File: src/rtl/afifo_pkg.sv
// Shared async-FIFO definitions for the write- and read-domain pointer blocks.
// Pointer types are ADDR_W dependent, so each block declares afifo_ptr_t locally.
package afifo_pkg;

  localparam int AFIFO_MIN_SYNC = 2;

  // The FIFO is full when the write gray pointer equals the read gray pointer
  // with its top two bits inverted. For ADDR_W=1, this inverts both bits.
  function automatic logic [7:0] gray_full_pattern(input logic [7:0]  g,
                                                   input int unsigned addr_w);
    logic [7:0] m;
    m           = '0;
    m[addr_w]   = 1'b1;
    m[addr_w-1] = 1'b1;
    return g ^ m;
  endfunction

endpackage

File: src/rtl/code_convert_pkg.sv
// Binary/reflected-gray conversion on a fixed 8-bit width.
// Narrower codes are zero-extended before conversion.
package code_convert_pkg;

  function automatic logic [7:0] bin2grey(input logic [7:0] b);
    return b ^ (b >> 1);
  endfunction

  function automatic logic [7:0] grey2bin(input logic [7:0] g);
    logic [7:0] b;
    b[7] = g[7];
    for (int i = 6; i >= 0; i--) begin
      b[i] = b[i+1] ^ g[i];
    end
    return b;
  endfunction

endpackage

File: src/rtl/gray_sync_ff.sv
// Multi-flop synchroniser for a gray-coded bus crossing into the local clock.
// The read-domain pointer block uses the same module.
module gray_sync_ff #(
  parameter int W      = 4,
  parameter int STAGES = 2
) (
  input  logic         clk,
  input  logic         rst,
  input  logic [W-1:0] d,
  output logic [W-1:0] q
);

  logic [W-1:0] stage_q [STAGES];
  logic [W-1:0] stage_d [STAGES];

  always_comb begin
    stage_d[0] = d;
    for (int i = 1; i < STAGES; i++) begin
      stage_d[i] = stage_q[i-1];
    end
  end

  always_ff @(posedge clk or posedge rst) begin
    if (rst) begin
      for (int i = 0; i < STAGES; i++) begin
        stage_q[i] <= '0;
      end
    end else begin
      for (int i = 0; i < STAGES; i++) begin
        stage_q[i] <= stage_d[i];
      end
    end
  end

  assign q = stage_q[STAGES-1];

endmodule

File: src/rtl/afifo_wr_ptr_full.sv
// Async FIFO write-domain pointer, RAM write port and pessimistic full flag.
// Optional occupancy estimate on wr_level when AFIFO_WR_LEVEL_EN is defined.
module afifo_wr_ptr_full
  import afifo_pkg::*;
  import code_convert_pkg::*;
#(
  parameter int ADDR_W      = 3,
  parameter int SYNC_STAGES = 2
) (
  input  logic              wclk,
  input  logic              wrst,
  input  logic              wr_en,
  output logic              wr_full,
  output logic              wr_overflow,
  output logic              ram_we,
  output logic [ADDR_W-1:0] ram_waddr,
  output logic [ADDR_W:0]   wr_ptr_gray,
  input  logic [ADDR_W:0]   rd_ptr_gray_async
`ifdef AFIFO_WR_LEVEL_EN
  ,
  output logic [ADDR_W:0]   wr_level
`endif
);

  localparam int PW = ADDR_W + 1;
  typedef logic [PW-1:0] afifo_ptr_t;

  if (SYNC_STAGES < AFIFO_MIN_SYNC) begin : g_bad_sync
    $error("SYNC_STAGES must be at least AFIFO_MIN_SYNC");
  end

  afifo_ptr_t wbin_q, wbin_d;
  afifo_ptr_t wgray_q, wgray_d;
  afifo_ptr_t rq_sync;
  logic       full_q, full_d;
  logic       ovf_q, ovf_d;
  logic       push;
  logic [7:0] wgray8;

  gray_sync_ff #(
    .W      (PW),
    .STAGES (SYNC_STAGES)
  ) u_rq_sync (
    .clk (wclk),
    .rst (wrst),
    .d   (rd_ptr_gray_async),
    .q   (rq_sync)
  );

  // Full is computed from the next pointer, so it is high in the cycle the last push registers.
  always_comb begin
    push    = wr_en & ~full_q;
    wbin_d  = wbin_q + afifo_ptr_t'(push);
    wgray8  = bin2grey(8'(wbin_d));
    wgray_d = afifo_ptr_t'(wgray8);
    full_d  = (wgray8 == gray_full_pattern(8'(rq_sync), ADDR_W));
    ovf_d   = wr_en & full_q;
  end

  always_ff @(posedge wclk or posedge wrst) begin
    if (wrst) begin
      wbin_q  <= '0;
      wgray_q <= '0;
      full_q  <= 1'b0;
      ovf_q   <= 1'b0;
    end else begin
      wbin_q  <= wbin_d;
      wgray_q <= wgray_d;
      full_q  <= full_d;
      ovf_q   <= ovf_d;
    end
  end

  assign ram_we      = push;
  assign ram_waddr   = wbin_q[ADDR_W-1:0];
  assign wr_ptr_gray = wgray_q;
  assign wr_full     = full_q;
  assign wr_overflow = ovf_q;

`ifdef AFIFO_WR_LEVEL_EN
  afifo_ptr_t lvl_q, lvl_d;

  // The synchronised read pointer lags, so the level can overstate occupancy but never understate it.
  always_comb begin
    lvl_d = afifo_ptr_t'(8'(wbin_d) - grey2bin(8'(rq_sync)));
  end

  always_ff @(posedge wclk or posedge wrst) begin
    if (wrst) begin
      lvl_q <= '0;
    end else begin
      lvl_q <= lvl_d;
    end
  end

  assign wr_level = lvl_q;
`endif

endmodule

File: config.mk
export PLATFORM = ihp-sg13g2
export DESIGN_NAME = afifo_wr_ptr_full
export DESIGN_NICKNAME = d
export VERILOG_FILES = /design/src/rtl/afifo_pkg.sv /design/src/rtl/code_convert_pkg.sv /design/src/rtl/gray_sync_ff.sv /design/src/rtl/afifo_wr_ptr_full.sv
export SDC_FILE = /design/constraint.sdc
export NUM_CORES = 1
export LEC_CHECK = 0
export ABC_CLOCK_PERIOD_IN_PS = 1500
export BUFFER_PORTS_ARGS = -buffer_cell sg13g2_buf_2
export CORE_AREA = 20 20 83 86
export DETAILED_ROUTE_END_ITERATION = 8
export DIE_AREA = 0 0 103 106
export GPL_ROUTABILITY_DRIVEN = 0
export GPL_TIMING_DRIVEN = 0
export PLACE_DENSITY_LB_ADDON = 0.1
export SYNTH_ARGS = -nofsm -noshare
export SYNTH_HDL_FRONTEND = slang
export SYNTH_SLANG_ARGS = --single-unit
File: constraint.sdc
create_clock -name wclk -period 1.5 [get_ports wclk]
set_input_delay 0.075 -clock wclk [delete_from_list [all_inputs] [get_ports wclk]]
set_output_delay 0.075 -clock wclk [all_outputs]
set_load 0.005 [all_outputs]
==> results of run 1 <==
## sequential cells by signal, indices dropped and copies added, names as in the netlist
signal             count
u_rq_sync.q            4
u_rq_sync.stage_d      4
wbin_q                 4
wr_ptr_gray            3
wr_full                1
wr_overflow            1
## cell type report
class                           instances  area [um^2]
Timing Repair Buffer                   22        225.0
Multi-Input combinational cell         29        342.9
Clock inverter                          3        16.33
Sequential cell                        17        832.8
Clock buffer                            5        45.36
Inverter                                2        10.89
Fill cell                             239         2286
Buffer                                  1        14.52
## synth_stat cells
cell	instances	area (um^2)
a21o_1	1	12.70
a21oi_1	2	18.14
a221oi_1	1	14.52
and2_1	2	18.14
buf_4	1	14.52
dfrbpq_1	17	832.8
inv_1	2	10.89
nand2_1	1	7.258
nand2b_1	1	9.072
nand3_1	1	9.072
nand3b_1	2	25.40
nor2_1	1	7.258
nor2b_1	1	9.072
nor2b_2	1	12.70
nor3_1	3	27.22
or3_1	1	12.70
xnor2_1	7	101.6
xor2_1	4	58.06
## placed cells by master, fill, tap and decap left out
master          n
buf_2          21
dfrbpq_1       17
xnor2_1         7
inv_1           5
xor2_1          4
dlygate4sd3_1   4
nor3_1          3
and2_1          2
a21oi_1         2
nand3b_1        2
buf_1           2
nor2b_2         1
buf_4           1
nand2_1         1
nand2b_1        1
nor2_1          1
nand3_1         1
a21o_1          1
nor2b_1         1
or3_1           1
a221oi_1        1
## cell families after synthesis
logic type      after synthesis
compound gates                4
flops                        17
buf+inv                       3
simple gates                 14
xor+xnor                     11
## power groups by stage
stage	combinational, mW	clock, mW	sequential (mW)
2_1_floorplan	0.237	0	0.838
3_3_place_gp	0.371	0	0.841
6_report	0.368	0.171	0.833
4_1_cts	0.378	0.179	0.836
3_5_place_dp	0.371	0	0.845
5_1_grt	0.410	0.195	0.844
## metrics by stage
step	util	std cells	area (um^2)
6_report	0.3942	79	1488
5_1_grt	0.3942	79	1488
4_1_cts	0.3942	79	1488
3_5_place_dp	0.3606	67	1361
3_3_place_gp	0.3567	65	1346
2_1_floorplan	-	49	1201
## routing by layer
metal   part of all wire  wire length [um]  vias to the layer above
Metal5                 0                 0                        -
Metal4            0.0096                17                        0
Metal3              0.51               896                        2
Metal2              0.48               852                      160
Metal1                 -                 -                      232
## final timing paths
check	startpoint	end	slack [ns]
max	wbin_q[0]	wr_full	0.45
min	wr_en	wr_overflow	0.05
max reg2reg	wbin_q[0]	wr_full	0.45
min reg2reg	u_rq_sync.stage_d[2]	u_rq_sync.q[2]	0.20
max in group asynchronous	wrst	u_rq_sync.q[1]	0.79
min in group asynchronous	wrst	wr_ptr_gray[1]	0.16
## critical path, delay by kind of cell, from the launching register on
kind / cells / cell delay (ns)
xor gates and xnor gates: 1 / 0.15
and+or+nand+nor: 2 / 0.28
DFF: 1 / 0.24
AOI/OAI and AO/OA: 2 / 0.28
==> out/results.tsv, run 1 <==
stage	metric	value	unit
timing	Slew Viols, Final	0	
clocking	clock buffer depth	2	
clocking	Root Buffer	buf_2	
grt	gr usage total	0.02630	
floorplanning	Core Rows	16	
finish	n_diodes	0	
timing	Fin. Hold Viols	0	
routing	Detailed Route WL	1765	um
grt	total gr overflow	0	
clocking	# clock sinks	17	
logic_synthesis	post-synthesis simple-gate area fraction	0.1148	
outcome	status	completed	
timing	max-fanout violation count	0	
power_and_ir_drop	Clk pwr share	0.125	
logic_synthesis	Cell variety after synth	18	
logic_synthesis	Netlist Area Pre-Place	1201	um^2
critical_path	worst endpoint data arrival time	1.13	ns
clocking	Reg clk slew, reported paths	0.05	ns
critical_path	max incr delay on CP	0.24	ns
routing	Routed Antenna Nets	0	
grt	vias in the first global route	445	
floorplanning	Die ar.	10920	um^2
critical_path	Reg2Reg Depth	5	
grt	Metal3 Use GR	0.04411	
power_and_ir_drop	Internal Dissipation	1.060	mW
logic_synthesis	sequential share of the synthesized area	0.6934	
grt	first-pass GRT wire length	2844	um
routing	DRT Pass-1 Iters	2	
logic_synthesis	main combinational cell family by area after synthesis	XOR/XNOR gates	
finish	Area growth, synth to finish	23.87	%
timing	Tightest Pin Transition	0.2258	ns
timing	minimum clock period after layout	1.053	ns
clocking	total CTS buffers	5	
routing	Remaining DRCs	0	
logic_synthesis	Yosys reg bits	17	
power_and_ir_drop	Peak VDD IR	0.006415	V
clocking	clock latency on the worst-skew pair	0.19	ns
routing	initial DRC count	15	
grt	gr busiest metal	Metal2	
timing	Slew headroom	0.9099	
critical_path	CP required	1.57	ns
power_and_ir_drop	Design Power	1.372	mW
logic_synthesis	cell count after synthesis	49	
grt	initial antenna violation count	0	
timing	Final Skew	0.001971	ns
floorplanning	Starting Density	0.3183	
clocking	PostCTS Resize Cnt	0	
logic_synthesis	xor and xnor area share after synthesis	0.1329	
power_and_ir_drop	Flop pwr share	0.607	
timing	hold_ws	0.05359	ns
critical_path	crit-path cells	nand3b_1, xor2_1, a21o_1, a221oi_1, nor3_1	
critical_path	CP endpoint kind	flop	
place	number of port buffers	16	
grt	Metal2 GRT Util	0.06253	
routing	vias	394	
logic_synthesis	YS warnings	1	
floorplanning	Core Area	3774	um^2
finish	share of cells above drive strength 1	0.2911	
hold_path	Hold Path Class	input pin to flop	
timing	TNS Setup	0	ns
power_and_ir_drop	sw power	0.3113	mW
power_and_ir_drop	combinational power share	0.268	
power_and_ir_drop	Static Leak	150.6	nW
floorplanning	Well Taps	0	
place	dpl hpwl	1319	um
logic_synthesis	post-synthesis area per instance	24.51	um^2
timing	FMAX	0.9494	GHz
timing	Setup Viol. Count Final	0	
critical_path	CP Class	flop to flop	
routing	Via-to-Cell Ratio	4.987	
logic_synthesis	mux contribution to synthesized area	0	
critical_path	Startpoint Class	flop	
floorplanning	Die X	103	um
grt	Metal4 Track Usage GR	0.001379	
timing	unrepaired setup endpoints after global routing	false	
logic_synthesis	post-synthesis compound-gate area fraction	0.03776	
critical_path	crit-path max FO	5	
grt	largest net degree at the start of global routing	9	
clocking	CTS tree	built	
power_and_ir_drop	Switching Fraction	0.2269	
timing	final setup margin	0.4467	ns
place	pre-CTS WS	0.4417	ns
logic_synthesis	Synthesized Nets	56	
power_and_ir_drop	Pwr Density	921.9	nW/um^2
finish	net count reported at finish	85	
clocking	H-tree Lvls	2	
critical_path	crit path max-delay cell type	dfrbpq_1	
clocking	setup bufs post-CTS	0	
floorplanning	I/O pin count	17	
clocking	cts hold-fix bufs	4	
flow_run	Max Cap Violations	0	
hold_path	hold depth	2	
timing	Tcrit/Tclk final	0.7022	
floorplanning	Die Span Y	106	um
routing	DR WL/cell	22.34	um
Power figures use the tool's default switching activity.
==> run 2, diff against run 1 <==
ABC_CLOCK_PERIOD_IN_PS = 1000   (was 1500)
clock period = 1 ns   (was 1.5 ns; I/O delays follow)
==> out/results.tsv, run 2 (synthesis gave the netlist of run 1 again) <==
stage	metric	value	unit	change
grt	total gr overflow	0		unchanged
grt	initial antenna violation count	0		unchanged
finish	register area	838.3	um^2	+0.65%
timing	Slew headroom	0.9114		+0.001420
clocking	Root Buffer	buf_2		
grt	Metal3 Use GR	0.04477		+0.0006583
routing	routed length on Metal2	952	um	+12%
grt	Metal2 GRT Util	0.06299		+0.0004598
clocking	# clock sinks	17		unchanged
finish	Area growth, synth to finish	30.97	%	
routing	Metal4 wire length	22	um	+29%
critical_path	CP endpoint kind	flop		
critical_path	CP required	1.06	ns	-0.51 ns
floorplanning	Die ar.	10920	um^2	unchanged
hold_path	Hold Path Class	input pin to flop		
floorplanning	Core Rows	16		unchanged
critical_path	Reg2Reg Depth	6		+1
flow_run	Max Cap Violations	0		unchanged
routing	Via-to-Cell Ratio	4.793		-3.9%
routing	DR WL/cell	21.47	um	-3.9%
finish	most common cell after layout, fill and taps aside	buf_2		
routing	vias	417		+5.8%
routing	Detailed Route WL	1868	um	+5.8%
routing	Metal3 WL	893	um	-0.33%
grt	Metal4 Track Usage GR	0.001379		unchanged
clocking	Reg clk slew, reported paths	0.05	ns	about the same
critical_path	crit-path max FO	3		-2
finish	Multi-input gate area	361.1	um^2	+5.3%
place	dpl hpwl	1319	um	unchanged
critical_path	worst endpoint data arrival time	1.03	ns	-0.10 ns
floorplanning	Starting Density	0.3183		unchanged
timing	Tightest Pin Transition	0.2222	ns	-0.003559 ns
finish	Final Non-Filler Cells	87		+10%
clocking	clock buffer depth	2		unchanged
grt	largest net degree at the start of global routing	9		unchanged
finish	share of cells above drive strength 1	0.3563		+0.06518
critical_path	Startpoint Class	flop		
power_and_ir_drop	Static Leak	145.0	nW	-3.7%
power_and_ir_drop	Peak VDD IR	0.01372	V	+110%
grt	first-pass GRT wire length	2887	um	+1.5%
routing	Remaining DRCs	0		unchanged
place	number of port buffers	16		unchanged
place	Cells after DPL	67		unchanged
timing	max-fanout violation count	0		unchanged
timing	Fin. Hold Viols	0		unchanged
finish	Fill cells	240		+0.42%
clocking	H-tree Lvls	2		unchanged
finish	final core utilization	0.4168		+0.02260
timing	Slew Viols, Final	0		unchanged
floorplanning	Die X	103	um	unchanged
floorplanning	Die Span Y	106	um	unchanged
finish	n_diodes	0		unchanged
finish	net count reported at finish	93		+9.4%
grt	vias in the first global route	452		+1.6%
critical_path	CP Class	flop to flop		
routing	Routed Antenna Nets	0		unchanged
outcome	status	completed		
routing	DRT Pass-1 Iters	2		unchanged
hold_path	hold depth	2		unchanged
timing	unrepaired setup endpoints after global routing	true		
floorplanning	Core Area	3774	um^2	unchanged
timing	Tcrit/Tclk final	0.9694		+0.2673
grt	gr busiest metal	Metal2		
timing	Setup Viol. Count Final	0		unchanged
timing	Final Skew	0.001941	ns	-0.00003050 ns
floorplanning	Well Taps	0		unchanged
power_and_ir_drop	Pwr Density	1371	nW/um^2	+49%
floorplanning	I/O pin count	17		unchanged
routing	initial DRC count	12		-3
finish	highest-count cells in the layout ignoring fill and taps	23 x buf_2, 14 x dfrbpq_1, 8 x buf_1		
timing	FMAX	1.032	GHz	+8.6%
grt	gr usage total	0.02659		+0.0002890
clocking	total CTS buffers	5		unchanged
timing	minimum clock period after layout	0.9694	ns	-0.08383 ns
clocking	CTS tree	built		
clocking	clock latency on the worst-skew pair	0.19	ns	about the same
[run 2: changes by cell type in the layout (fill, tap and decap cells not counted), sizes merged]
cell,previous run,this run
buf,24,32
[run 2: final cells by class]
type / count / area share
buffer: 1 / 0.009227
clock inverter: 3 / 0.01038
sequential: 17 / 0.5329
multi-input combinational: 29 / 0.2295
clock buffer: 5 / 0.02884
inverter: 2 / 0.006920
timing repair buffer: 30 / 0.1822
[run 2: worst paths after layout]
kind                                   to            startpoint  slack [ns]
setup / recovery                  wr_full             wbin_q[0]        0.03
hold / removal                wr_overflow                 wr_en        0.03
setup reg to reg                  wr_full             wbin_q[0]        0.03
hold reg to reg            u_rq_sync.q[2]  u_rq_sync.stage_d[2]        0.20
max in group asynchronous  u_rq_sync.q[1]                  wrst        0.32
min in group asynchronous  wr_ptr_gray[1]                  wrst        0.13
[run 2: per-stage QoR]
stage                     power [mW]  setup slack, ns  cell area [um^2]  setup TNS [ns]  hold WS (ns)
final                          2.156          0.03058              1573               0       0.03163
after global routing           2.282         -0.04227              1573        -0.04227      0.005561
after CTS                      2.116          0.01727              1513               0       0.02137
after detailed placement       1.823         -0.05834              1361        -0.05834        0.1411
after global placement         1.819         -0.05286              1346        -0.05286        0.1410
after floorplan                1.613          0.05427              1201               0       0.08223
[run 2: power by group]
group | switching (mW) | total (mW) | internal, mW
registers | 0.0677 | 1.24 | 1.18
clock network | 0.149 | 0.257 | 0.108
logic | 0.281 | 0.657 | 0.375
total | 0.498 | 2.16 | 1.66
[run 2: repair_timing]
action                                  CTS  global route
endpoints found under the setup margin    1             1
setup buffers                             3             5
pin swaps                                 2             5
hold endpoints to repair                  4             0
resized for setup                         1             6
hold buffers                              4             0
[run 2: routing by layer]
layer,share of wire,up-vias
Metal1,-,248
Metal2,0.51,165
Metal3,0.48,4
Metal4,0.012,0
Metal5,0,-
[run 2: worst max-delay path, stage by stage, from the launching register on]
cell and delay (ns):
dfrbpq_2 0.20, buf_1 0.10, and2_1 0.13, a21oi_1 0.08, xnor2_1 0.13, xnor2_1 0.11, nor3_1 0.09
==> run 3, diff against run 2 <==
SYNTH_HIERARCHICAL = 1   (was not set)
==> out/results.tsv, run 3 <==
stage	metric	value	unit	change
finish	highest-count cells in the layout ignoring fill and taps	21 x buf_2, 14 x dfrbpq_1, 8 x xnor2_1		
clocking	clock buffer depth	2		unchanged
floorplanning	Die X	103	um	unchanged
floorplanning	Die Span Y	106	um	unchanged
critical_path	crit-path max FO	6		+3
timing	Slew headroom	0.9076		-0.003760
floorplanning	I/O pin count	17		unchanged
outcome	status	completed		
grt	gr usage total	0.02283		-0.003757
finish	Multi-input gate area	263.1	um^2	-27%
timing	Fin. Hold Viols	0		unchanged
critical_path	CP required	1.05	ns	about the same
critical_path	crit path max-delay cell type	dfrbpq_2		
finish	Area growth, synth to finish	30.00	%	
logic_synthesis	post-synthesis area per instance	27.67	um^2	+13%
grt	initial antenna violation count	0		unchanged
critical_path	crit-path cells	and2_2, nand3_1, xnor2_1, xnor2_1, nor4_2		
floorplanning	Die ar.	10920	um^2	unchanged
logic_synthesis	most numerous cell in the Yosys netlist	dfrbpq_1		
critical_path	max incr delay on CP	0.22	ns	+0.02 ns
floorplanning	Core Area	3774	um^2	unchanged
routing	Remaining DRCs	0		unchanged
critical_path	most frequent CP cell	xnor2_1		
routing	Routed Antenna Nets	0		unchanged
finish	register area	838.3	um^2	unchanged
finish	n_diodes	0		unchanged
place	Post-DP Area	1259	um^2	-7.5%
power_and_ir_drop	Static Leak	153.5	nW	+5.9%
timing	Final Skew	0.005856	ns	+0.003915 ns
timing	max-fanout violation count	0		unchanged
timing	FMAX	1.068	GHz	+3.5%
power_and_ir_drop	Peak VDD IR	0.006902	V	-50%
routing	Detailed Route WL	1539	um	-18%
clocking	total CTS buffers	5		unchanged
grt	vias in the first global route	352		-22%
timing	minimum clock period after layout	0.9367	ns	-0.03275 ns
timing	Slew Viols, Final	0		unchanged
timing	unrepaired setup endpoints after global routing	true		
place	number of port buffers	16		unchanged
logic_synthesis	Synthesized Nets	47		-16%
timing	Tcrit/Tclk final	0.9367		-0.03275
logic_synthesis	Netlist Area Pre-Place	1107	um^2	-7.9%
clocking	Reg clk slew, reported paths	0.05	ns	about the same
critical_path	worst endpoint data arrival time	0.99	ns	-0.04 ns
timing	Tightest Pin Transition	0.2317	ns	+0.009429 ns
place	Cells after DPL	57		-15%
power_and_ir_drop	Pwr Density	1407	nW/um^2	+2.6%
critical_path	family with the most delay on the worst path	simple AND/OR/NAND/NOR gates		
routing	DR WL/cell	20.80	um	-3.1%
critical_path	CP endpoint kind	flop		
power_and_ir_drop	Design Power	2.024	mW	-6.1%
clocking	H-tree Lvls	2		unchanged
critical_path	CP Class	flop to flop		
floorplanning	Well Taps	0		unchanged
timing	Setup Viol. Count Final	0		unchanged
hold_path	Hold Path Class	input pin to async pin		
floorplanning	Core Rows	16		unchanged
clocking	clock latency on the worst-skew pair	0.18	ns	about the same
finish	net count reported at finish	80		-14%
place	dpl hpwl	1124	um	-15%
logic_synthesis	top cell type by total area after synthesis	dfrbpq_1		
finish	Final Non-Filler Cells	74		-15%
finish	post-route cell area	1439	um^2	-8.5%
logic_synthesis	Yosys top cell area share	0.7525		+0.05911
floorplanning	Starting Density	0.2933		-0.02500
grt	total gr overflow	0		unchanged
timing	TNS Setup	0	ns	unchanged
logic_synthesis	cell count after synthesis	40		-18%
logic_synthesis	top cells by count, synth	17 x dfrbpq_1, 8 x xnor2_1, 3 x xor2_1		
grt	first-pass GRT wire length	2390	um	-17%
critical_path	crit path buf inv count	0		-1
finish	share of cells above drive strength 1	0.3784		+0.02206
clocking	Root Buffer	buf_2		
clocking	CTS tree	built		
grt	largest net degree at the start of global routing	9		unchanged
routing	vias	322		-23%
logic_synthesis	sequential share of the synthesized area	0.7525		+0.05911
critical_path	Startpoint Class	flop		
logic_synthesis	ranking of synthesized cells by area	dfrbpq_1 75%, xnor2_1 10%, xor2_1 3.9%		
logic_synthesis	Yosys reg bits	17		unchanged
routing	DRT Pass-1 Iters	2		unchanged
routing	Via-to-Cell Ratio	4.351		-9.2%
finish	most common cell after layout, fill and taps aside	buf_2		
routing	initial DRC count	4		-8
logic_synthesis	ys flop type	dfrbpq_1		
logic_synthesis	YS warnings	4		+3
logic_synthesis	Cell variety after synth	12		-6
finish	Fill cells	237		-1.3%
flow_run	Max Cap Violations	0		unchanged
clocking	# clock sinks	17		unchanged
-- run 3: path summary, 6_finish.rpt --
| check | from | end | slack [ns] | cells after the start |
|---|---|---|---|---|
| max in group asynchronous | wrst | wbin_q[2] | 0.58 | 3 |
| min in group wclk | u_rq_sync/stage_d[2] | u_rq_sync/q[2] | 0.20 | 0 |
| max reg2reg | wbin_q[0] | wr_full | 0.06 | 5 |
| min reg2reg | u_rq_sync/stage_d[2] | u_rq_sync/q[2] | 0.20 | 0 |
| min | wrst | wr_ptr_gray[2] | 0.12 | 2 |
| max | wbin_q[0] | wr_full | 0.06 | 5 |
-- run 3: per-stage QoR --
stage                       util  hold slack [ns]  setup slack (ns)
after floorplan                -          0.08223            0.1007
after global placement    0.3317           0.1408          0.007823
after detailed placement  0.3337           0.1411          0.005379
after CTS                 0.3721         0.009667           0.03309
after global routing      0.3813           0.1057          -0.02677
final                     0.3813           0.1157           0.06332
-- run 3: timing repair --
| action | CTS | global route |
|---|---|---|
| pin swaps | 0 | 2 |
| cloned | 0 | 0 |
| hold buffers | 4 | 1 |
| endpoints found under the setup margin | 1 | 1 |
| resized for setup | 2 | 2 |
| hold endpoints to repair | 4 | 1 |
| setup buffers | 2 | 2 |
-- run 3: layer usage --
layer   up-vias  GRT usage  wire [um]
Metal1      207          -          -
Metal2      115    0.05701        808
Metal3        0    0.03720        730
Metal4        0          0          0
Metal5        -          0          0
-- run 3: cell families after synthesis --
| kind of cell | synth area share |
|---|---|
| buffers and inverters | 0.01148 |
| DFF | 0.7525 |
| and+or+nand+nor | 0.07541 |
| xor gates and xnor gates | 0.1443 |
| AOI/OAI and AO/OA | 0.01639 |
-- run 3: report_power, final --
group / switching, mW / internal, mW
combinational: 0.218 / 0.286
clock: 0.144 / 0.108
sequential: 0.0835 / 1.18
-- run 3: final cells by class --
class,count,area share
clock buffers,5,0.03153
clock inverters,3,0.01135
inverters,2,0.008827
multi-input cells,21,0.1828
flip-flops and latches,17,0.5826
repair buffers,26,0.1828
